$ cat config.mk
export PLATFORM = ihp-sg13g2
export DESIGN_NAME = iiitb_pipo_arb
export DESIGN_NICKNAME = d
export VERILOG_FILES = /design/src/rtl/iiitb_pipo_arb.sv
export SDC_FILE = /design/constraint.sdc
export NUM_CORES = 1
export LEC_CHECK = 0
export BUFFER_PORTS_ARGS = -buffer_cell sg13g2_buf_4
export CAP_MARGIN = 5
export CELL_PAD_IN_SITES_DETAIL_PLACEMENT = 0
export CELL_PAD_IN_SITES_GLOBAL_PLACEMENT = 1
export CORE_AREA = 20 20 83 86
export DETAILED_ROUTE_END_ITERATION = 12
export DIE_AREA = 0 0 103 106
export HOLD_SLACK_MARGIN = 0.12
export PLACE_DENSITY = 0.74
export SKIP_LAST_GASP = 1
export SYNTH_ARGS = -nofsm -noshare
export SYNTH_HDL_FRONTEND = slang
export SYNTH_SLANG_ARGS = --single-unit
$ cat constraint.sdc
create_clock -name clk -period 1.47 [get_ports clk]
set_clock_uncertainty 0.1 [all_clocks]
set_input_delay 0.147 -clock clk [delete_from_list [all_inputs] [get_ports clk]]
set_output_delay 0.147 -clock clk [all_outputs]
set_load 0.1 [all_outputs]
$ cat src/rtl/iiitb_pipo_arb.sv
// rtl/iiitb_pipo_arb.sv - round-robin write arbiter for one shared PIPO register
module iiitb_pipo_arb #(
    parameter int NREQ     = 4,
    parameter int WIDTH    = 4,
    parameter int MAX_HOLD = 4,
    localparam int OW      = (NREQ > 1) ? $clog2(NREQ) : 1,
    localparam int CW      = $clog2(MAX_HOLD + 1)
) (
    input  logic                  clk,
    input  logic                  clear,
    input  logic [NREQ-1:0]       req,
    input  logic [NREQ*WIDTH-1:0] req_data,
    output logic [NREQ-1:0]       gnt,
    output logic [OW-1:0]         owner,
    output logic                  busy,
    output logic [WIDTH-1:0]      pi,
    output logic                  load
);

    typedef enum logic {
        S_IDLE,
        S_OWN
    } state_t;

    state_t          r_state;
    state_t          w_state_nxt;
    logic [NREQ-1:0] r_gnt;
    logic [NREQ-1:0] w_gnt_nxt;
    logic [OW-1:0]   r_owner;
    logic [OW-1:0]   w_owner_nxt;
    logic [OW-1:0]   r_ptr;
    logic [OW-1:0]   w_ptr_nxt;
    logic [OW-1:0]   w_sel;
    logic [OW-1:0]   w_owner_inc;
    logic [CW-1:0]   r_cnt;
    logic [CW-1:0]   w_cnt_nxt;
    logic            w_own_req;
    logic            w_load;

    // Scan downward so the requester closest to ptr is the last (winning) write.
    always_comb begin
        w_sel = r_ptr;
        for (int i = NREQ - 1; i >= 0; i--) begin
            if (req[(int'(r_ptr) + i) % NREQ]) begin
                w_sel = OW'((int'(r_ptr) + i) % NREQ);
            end
        end
    end

    assign w_own_req   = req[r_owner];
    assign w_load      = (r_state == S_OWN) && w_own_req;
    assign w_owner_inc = (r_owner == OW'(NREQ - 1)) ? '0 : r_owner + 1'b1;

    always_comb begin
        w_state_nxt = r_state;
        w_gnt_nxt   = r_gnt;
        w_owner_nxt = r_owner;
        w_ptr_nxt   = r_ptr;
        w_cnt_nxt   = r_cnt;
        case (r_state)
            S_IDLE: begin
                if (|req) begin
                    w_state_nxt = S_OWN;
                    w_gnt_nxt   = NREQ'(1) << w_sel;
                    w_owner_nxt = w_sel;
                    w_cnt_nxt   = '0;
                end
            end
            S_OWN: begin
                // A drop wins over the hold limit: both release, but only a drop skips the load.
                if (!w_own_req || (r_cnt == CW'(MAX_HOLD - 1))) begin
                    w_state_nxt = S_IDLE;
                    w_gnt_nxt   = '0;
                    w_ptr_nxt   = w_owner_inc;
                    w_cnt_nxt   = '0;
                end else begin
                    w_cnt_nxt = r_cnt + 1'b1;
                end
            end
            default: begin
                w_state_nxt = S_IDLE;
                w_gnt_nxt   = '0;
                w_cnt_nxt   = '0;
            end
        endcase
    end

    always_ff @(posedge clk or negedge clear) begin
        if (!clear) begin
            r_state <= S_IDLE;
            r_gnt   <= '0;
            r_owner <= '0;
            r_ptr   <= '0;
            r_cnt   <= '0;
        end else begin
            r_state <= w_state_nxt;
            r_gnt   <= w_gnt_nxt;
            r_owner <= w_owner_nxt;
            r_ptr   <= w_ptr_nxt;
            r_cnt   <= w_cnt_nxt;
        end
    end

    assign gnt   = r_gnt;
    assign owner = r_owner;
    assign busy  = (r_state == S_OWN);
    assign load  = w_load;
    assign pi    = w_load ? req_data[int'(r_owner)*WIDTH +: WIDTH] : '0;

endmodule

==> results of run 1 <==
## state kept, by name (all words and copies together), names as in the netlist
register	flops
busy	1
gnt	4
owner	2
r_cnt	3
r_ptr	2
## through the flow
step                power, mW  instance area (um^2)  cells  hold WS [ns]
finish                   2.00                  1880    116         0.186
global route             2.09                  1880    116         0.206
CTS                      2.02                  1880    116         0.193
detailed placement       1.91                  1830    112         0.172
global placement         1.91                  1830    112         0.170
floorplan                1.67                  1400     79         0.144
## how the worst min path moves through the flow
stage                          from              endpoint  slack, ns  cells after the start
5_1_grt        r_cnt[2]$_DFFE_PN0P_  r_cnt[2]$_DFFE_PN0P_       0.21                      1
2_1_floorplan                 clear        busy$_DFF_PN0_       0.14                      0
3_5_place_dp   r_cnt[2]$_DFFE_PN0P_  r_cnt[2]$_DFFE_PN0P_       0.17                      1
4_1_cts        r_cnt[2]$_DFFE_PN0P_  r_cnt[2]$_DFFE_PN0P_       0.19                      1
6_report       r_cnt[2]$_DFFE_PN0P_  r_cnt[2]$_DFFE_PN0P_       0.19                      1
3_3_place_gp   r_cnt[2]$_DFFE_PN0P_  r_cnt[2]$_DFFE_PN0P_       0.17                      1
## layout by cell type, fill, tap and decap left out
cell           synthesis  layout
a21o_1                 1       1
a21oi_1                3       3
a221oi_1               1       1
a22oi_1                2       2
buf_1                  0       3
buf_2                  2       3
buf_4                  0      33
dfrbpq_1              12      10
dfrbpq_2               0       2
dlygate4sd3_1          0       1
inv_1                  5       4
inv_2                  0       1
mux2_2                 1       1
mux4_1                 5       5
nand2_1                5       5
nand2_2                2       2
nand2b_1               4       4
nand3_1                4       4
nand4_1                1       1
nor2_1                 4       4
nor2b_1                9       5
nor2b_2                0       4
nor3_1                 1       1
o21ai_1               10      10
or2_1                  5       5
xor2_1                 1       1
## power groups by stage
stage               Sequential [mW]  Combinational, mW  Clock [mW]
floorplan                     0.914              0.757           0
global placement              0.721               1.19           0
detailed placement            0.727               1.19           0
CTS                           0.721               1.19       0.107
global route                  0.735               1.24       0.117
finish                        0.720               1.18       0.102
## final cells by class
| class | instances | area share |
|---|---|---|
| clock buffers | 3 | 0.0145 |
| inverters | 5 | 0.0155 |
| multi-input cells | 59 | 0.380 |
| flip-flops and latches | 12 | 0.315 |
| repair buffers | 37 | 0.275 |
## routing by layer
layer,routed length (um),up-vias,global-route usage
Metal5,0,-,0
Metal4,2,0,0
Metal3,1210,2,0.0583
Metal2,1870,314,0.115
Metal1,-,369,-
## what timing repair did
| item | CTS | global route |
|---|---|---|
| hold endpoints to repair | 6 | 0 |
| resized for setup | 0 | 0 |
| hold buffers | 1 | 0 |
| setup buffers | 0 | 0 |
## kinds of logic (layout without fill, tap and decap cells)
| kind of cell | count (synthesis) | in the layout | share of synthesized area |
|---|---|---|---|
| XOR/XNOR | 1 | 1 | 0.0105 |
| flip-flops | 12 | 12 | 0.427 |
| buffers and inverters | 8 | 45 | 0.0659 |
| AO/OA/AOI/OAI | 17 | 17 | 0.121 |
| AND/OR/NAND/NOR | 35 | 35 | 0.223 |
| multiplexers | 6 | 6 | 0.153 |
==> impl_metrics.py, run 1 <==
metrics = {
    "run_status": {
        "outcome": "complete, no violations",
    },
    "grt": {
        "overflow": 0,
        "antenna_found_initial": 0,
        "grt_pass1_vias": 701,
        "grt_max_degree": 9,
        "grtUsageTotal": 0.0412,
        "grt_pass1_wl_um": 4770,
    },
    "synth": {
        "yosys.area.top_type_share": 0.427,
        "synth.distinct_cells": 21,
        "synthTopCellsByCount": "dfrbpq_1, o21ai_1, nor2b_1",
        "syn_area_per_cell_um2": 17.4,
        "yosysSeqAreaShare": 0.427,
        "syn-num-nets": 101,
        "yosysTopAreaCell": "dfrbpq_1",
        "synth_area_mm2": 0.00138,
        "ys.flop_type": "dfrbpq_1",
        "synth_most_common_cell": "dfrbpq_1",
        "synth_seq_cells": 12,
        "postSynthCellCount": 79,
        "yosysWarnings": 1,
        "synth_area_leaders": "dfrbpq_1, mux4_1, o21ai_1, nor2b_1, buf_16",
    },
    "cts": {
        "numCtsBuffers": 3,
        "cts.path.max_buffers": 2,
        "cts_root_buffer": "buf_2",
        "numClockSinks": 12,
        "clock_latency_ns": 0.16,
        "htree_levels": 1,
        "cts_tree": "done",
        "clkTransAtPathRegs_ns": 0.07,
    },
    "power_and_ir_drop": {
        "p_clk_frac": 0.051,
        "p_switching_mw": 0.884,
        "combPwrFrac": 0.589,
        "seq_power_share": 0.360,
        "power.density_mw_per_mm2": 1060,
        "switching_share": 0.442,
        "p_leak_nw": 130,
        "p_int_mw": 1.11,
        "ir_drop_uv": 6110,
    },
    "route": {
        "drc": 0,
        "postRouteAntennaNets": 0,
        "first_pass_iters": 4,
        "vias": 685,
        "drtIter0Drc": 43,
        "routedWlPerCell_um": 26.6,
        "viasPerCell": 5.91,
        "finalWirelength_um": 3080,
    },
    "floorplanning": {
        "initial_core_util": 0.365,
        "dieArea_mm2": 0.0109,
        "pin_count": 34,
        "taps": 0,
        "core_mm2": 0.00377,
        "row_count": 16,
        "die_h_um": 106,
        "die_w_um": 103,
    },
    "sta": {
        "worst_slew_pin_slew_ns": 0.235,
        "period_share": 0.935,
        "final_max_slew_viol_count": 0,
        "drv_fanout": 0,
        "max_slew_margin": 0.906,
        "min_period_ns": 1.37,
        "setup_viol": 0,
        "setup_tns_ns": 0,
        "fin_ws_ns": 0.0956,
        "hold_viol": 0,
        "max_freq_ghz": 0.728,
        "rsz0062_at_grt": "false",
    },
    "critical_path": {
        "worstReg2RegStart": "owner[0]$_DFFE_PN0P_",
        "path_depth": 4,
        "critPathMaxStageDelay_ns": 0.28,
        "startpoint_type": "flip-flop",
        "critical_path_arrival_ns": 1.13,
        "regToRegSetupSlack_ns": 0.28,
        "endpoint": "pi[3]",
        "rr_worst_depth": 6,
        "slowest_stage": "mux4_1",
        "crit_fanout": 6,
        "critical_path.startpoint": "owner[0]$_DFFE_PN0P_",
        "crit_type": "reg2out",
        "timing.critical_path.buf_inv": 2,
        "crit_chain": "buf_1, mux4_1, nor2b_2, buf_4",
        "end_kind": "primary output",
        "cp.required_ns": 1.22,
        "r2r-end": "r_ptr[1]$_DFFE_PN0P_",
        "path_delay_family": "buffers and inverters",
    },
    "final_layout": {
        "multi_input_area_um2": 713,
        "register_area_um2": 591,
        "area_delta_synth_final_pct": 36.4,
        "utilization": 0.498,
        "fill_cells": 226,
        "drive_above_1_share": 0.397,
        "antenna_cells": 0,
        "final_nets": 140,
    },
    "hold_path": {
        "hold_class": "reg2reg",
    },
    "job": {
        "maxCapViolations": 0,
    },
    "placed_design": {
        "hpwl_um": 2660,
        "port_buffers": 33,
        "gp_congestion": 0.494,
        "pre_cts_ws_ns": 0.281,
    },
}
Note: power is estimated with default switching activity, not from simulation.
==> inputs of run 2 (changes only) <==
clock period = 1.55 ns   (was 1.47 ns; I/O delays follow)
==> impl_metrics.py, run 2 (synthesis results as in run 1) <==
metrics = {
    "power_and_ir_drop": {
        "p_leak_nw": 132,
        "ir_drop_uv": 12200,
        "power.density_mw_per_mm2": 1010,
    },
    "final_layout": {
        "final_cell_mix": "buf_4, o21ai_1, dfrbpq_1",
        "fin_cells": 116,
        "antenna_cells": 0,
        "drive_above_1_share": 0.397,
        "largest_reg_flops": 4,
        "area_delta_synth_final_pct": 36.4,
        "fin_area_mm2": 0.00188,
        "layout_commonest_cell": "buf_4",
        "final_nets": 140,
    },
    "placed_design": {
        "gp_congestion": 0.491,
        "port_buffers": 33,
        "hpwl_um": 2640,
        "place_area_mm2": 0.00183,
        "placed_cells": 112,
    },
    "floorplanning": {
        "row_count": 16,
        "die_w_um": 103,
        "die_h_um": 106,
        "taps": 0,
        "core_mm2": 0.00377,
        "pin_count": 34,
        "initial_core_util": 0.365,
        "dieArea_mm2": 0.0109,
    },
    "critical_path": {
        "path_depth": 4,
        "r2r-end": "gnt[1]$_DFFE_PN0P_",
        "worstReg2RegStart": "r_ptr[0]$_DFFE_PN0P_",
        "startpoint_type": "flip-flop",
        "critical_path.startpoint": "owner[0]$_DFFE_PN0P_",
        "crit_fanout": 8,
        "timing.critical_path.buf_inv": 2,
        "critical_path_arrival_ns": 1.17,
        "end_kind": "primary output",
        "cp.required_ns": 1.29,
        "path_delay_family": "buffers and inverters",
        "critPathMaxStageDelay_ns": 0.31,
        "slowest_stage": "mux4_1",
        "crit_type": "reg2out",
        "crit_chain": "buf_1, mux4_1, nor2b_2, buf_4",
        "rr_worst_depth": 5,
        "endpoint": "pi[3]",
        "regToRegSetupSlack_ns": 0.41,
    },
    "sta": {
        "min_period_ns": 1.42,
        "hold_viol": 0,
        "setup_tns_ns": 0,
        "max_freq_ghz": 0.703,
        "period_share": 0.918,
        "max_slew_margin": 0.888,
        "worst_slew_pin_slew_ns": 0.280,
        "setup_viol": 0,
        "drv_fanout": 0,
        "final_max_slew_viol_count": 0,
        "rsz0062_at_grt": "false",
    },
    "grt": {
        "grt_pass1_wl_um": 4770,
        "grtUsageTotal": 0.0404,
        "grt_max_degree": 9,
        "grt_pass1_vias": 733,
        "antenna_found_initial": 0,
        "overflow": 0,
    },
    "job": {
        "maxCapViolations": 0,
    },
    "cts": {
        "cts_tree": "done",
        "numClockSinks": 12,
        "cts_resized": 0,
        "cts_root_buffer": "buf_2",
        "clock_latency_ns": 0.16,
        "cts.path.max_buffers": 2,
        "numCtsBuffers": 3,
        "clkTransAtPathRegs_ns": 0.07,
        "htree_levels": 1,
        "hold_buffers": 1,
        "post-cts-setup-buffers": 0,
    },
    "route": {
        "drtIter0Drc": 63,
        "wl_metal4_um": 29,
        "routedWlPerCell_um": 26.2,
        "postRouteAntennaNets": 0,
        "metal2Wirelength_um": 1750,
        "first_pass_iters": 4,
        "vias": 672,
        "wl_metal3_um": 1260,
        "drc": 0,
        "viasPerCell": 5.79,
        "finalWirelength_um": 3040,
    },
    "run_status": {
        "outcome": "complete, no violations",
    },
    "hold_path": {
        "hold_class": "reg2reg",
    },
}
[run 2: cell counts in the layout (fill, tap and decap cells not counted)]
No cell type changed its count.
[run 2: final cells by class]
cell class | count | area (um^2)
Fill cell | 226 | 1900
Inverter | 5 | 29.0
Multi-Input combinational cell | 59 | 713
Timing Repair Buffer | 37 | 517
Sequential cell | 12 | 591
Clock buffer | 3 | 27.2
[run 2: how the worst min path moves through the flow]
stage	start	to	cells past startpoint
2_1_floorplan	clear	busy$_DFF_PN0_	0
3_3_place_gp	r_cnt[2]$_DFFE_PN0P_	r_cnt[2]$_DFFE_PN0P_	1
3_5_place_dp	r_cnt[2]$_DFFE_PN0P_	r_cnt[2]$_DFFE_PN0P_	1
4_1_cts	r_cnt[2]$_DFFE_PN0P_	r_cnt[2]$_DFFE_PN0P_	1
5_1_grt	r_cnt[2]$_DFFE_PN0P_	r_cnt[2]$_DFFE_PN0P_	1
6_report	r_cnt[2]$_DFFE_PN0P_	r_cnt[2]$_DFFE_PN0P_	1
[run 2: where the power goes]
group / internal [mW] / switching, mW
logic: 0.436 / 0.689
registers: 0.581 / 0.0875
clock network: 0.0387 / 0.0591
[run 2: worst register-to-register path, delay by kind of cell, from the launching register on]
kind | cells | stage delay (ns)
DFF | 1 | 0.23
and+or+nand+nor | 2 | 0.26
AOI/OAI and AO/OA | 3 | 0.42
[run 2: layer usage]
layer,GRT usage,share of wire
Metal4,0,0.0095
Metal2,0.108,0.58
Metal3,0.0606,0.42
Metal5,0,0
[run 2: metrics by stage]
step,utilization,hold slack [ns],setup slack (ns),total power [mW]
floorplan,-,0.152,0.124,1.58
global placement,0.486,0.170,0.332,1.81
detailed placement,0.486,0.170,0.327,1.81
CTS,0.498,0.189,0.124,1.91
global route,0.498,0.194,0.0745,1.98
finish,0.498,0.186,0.127,1.89
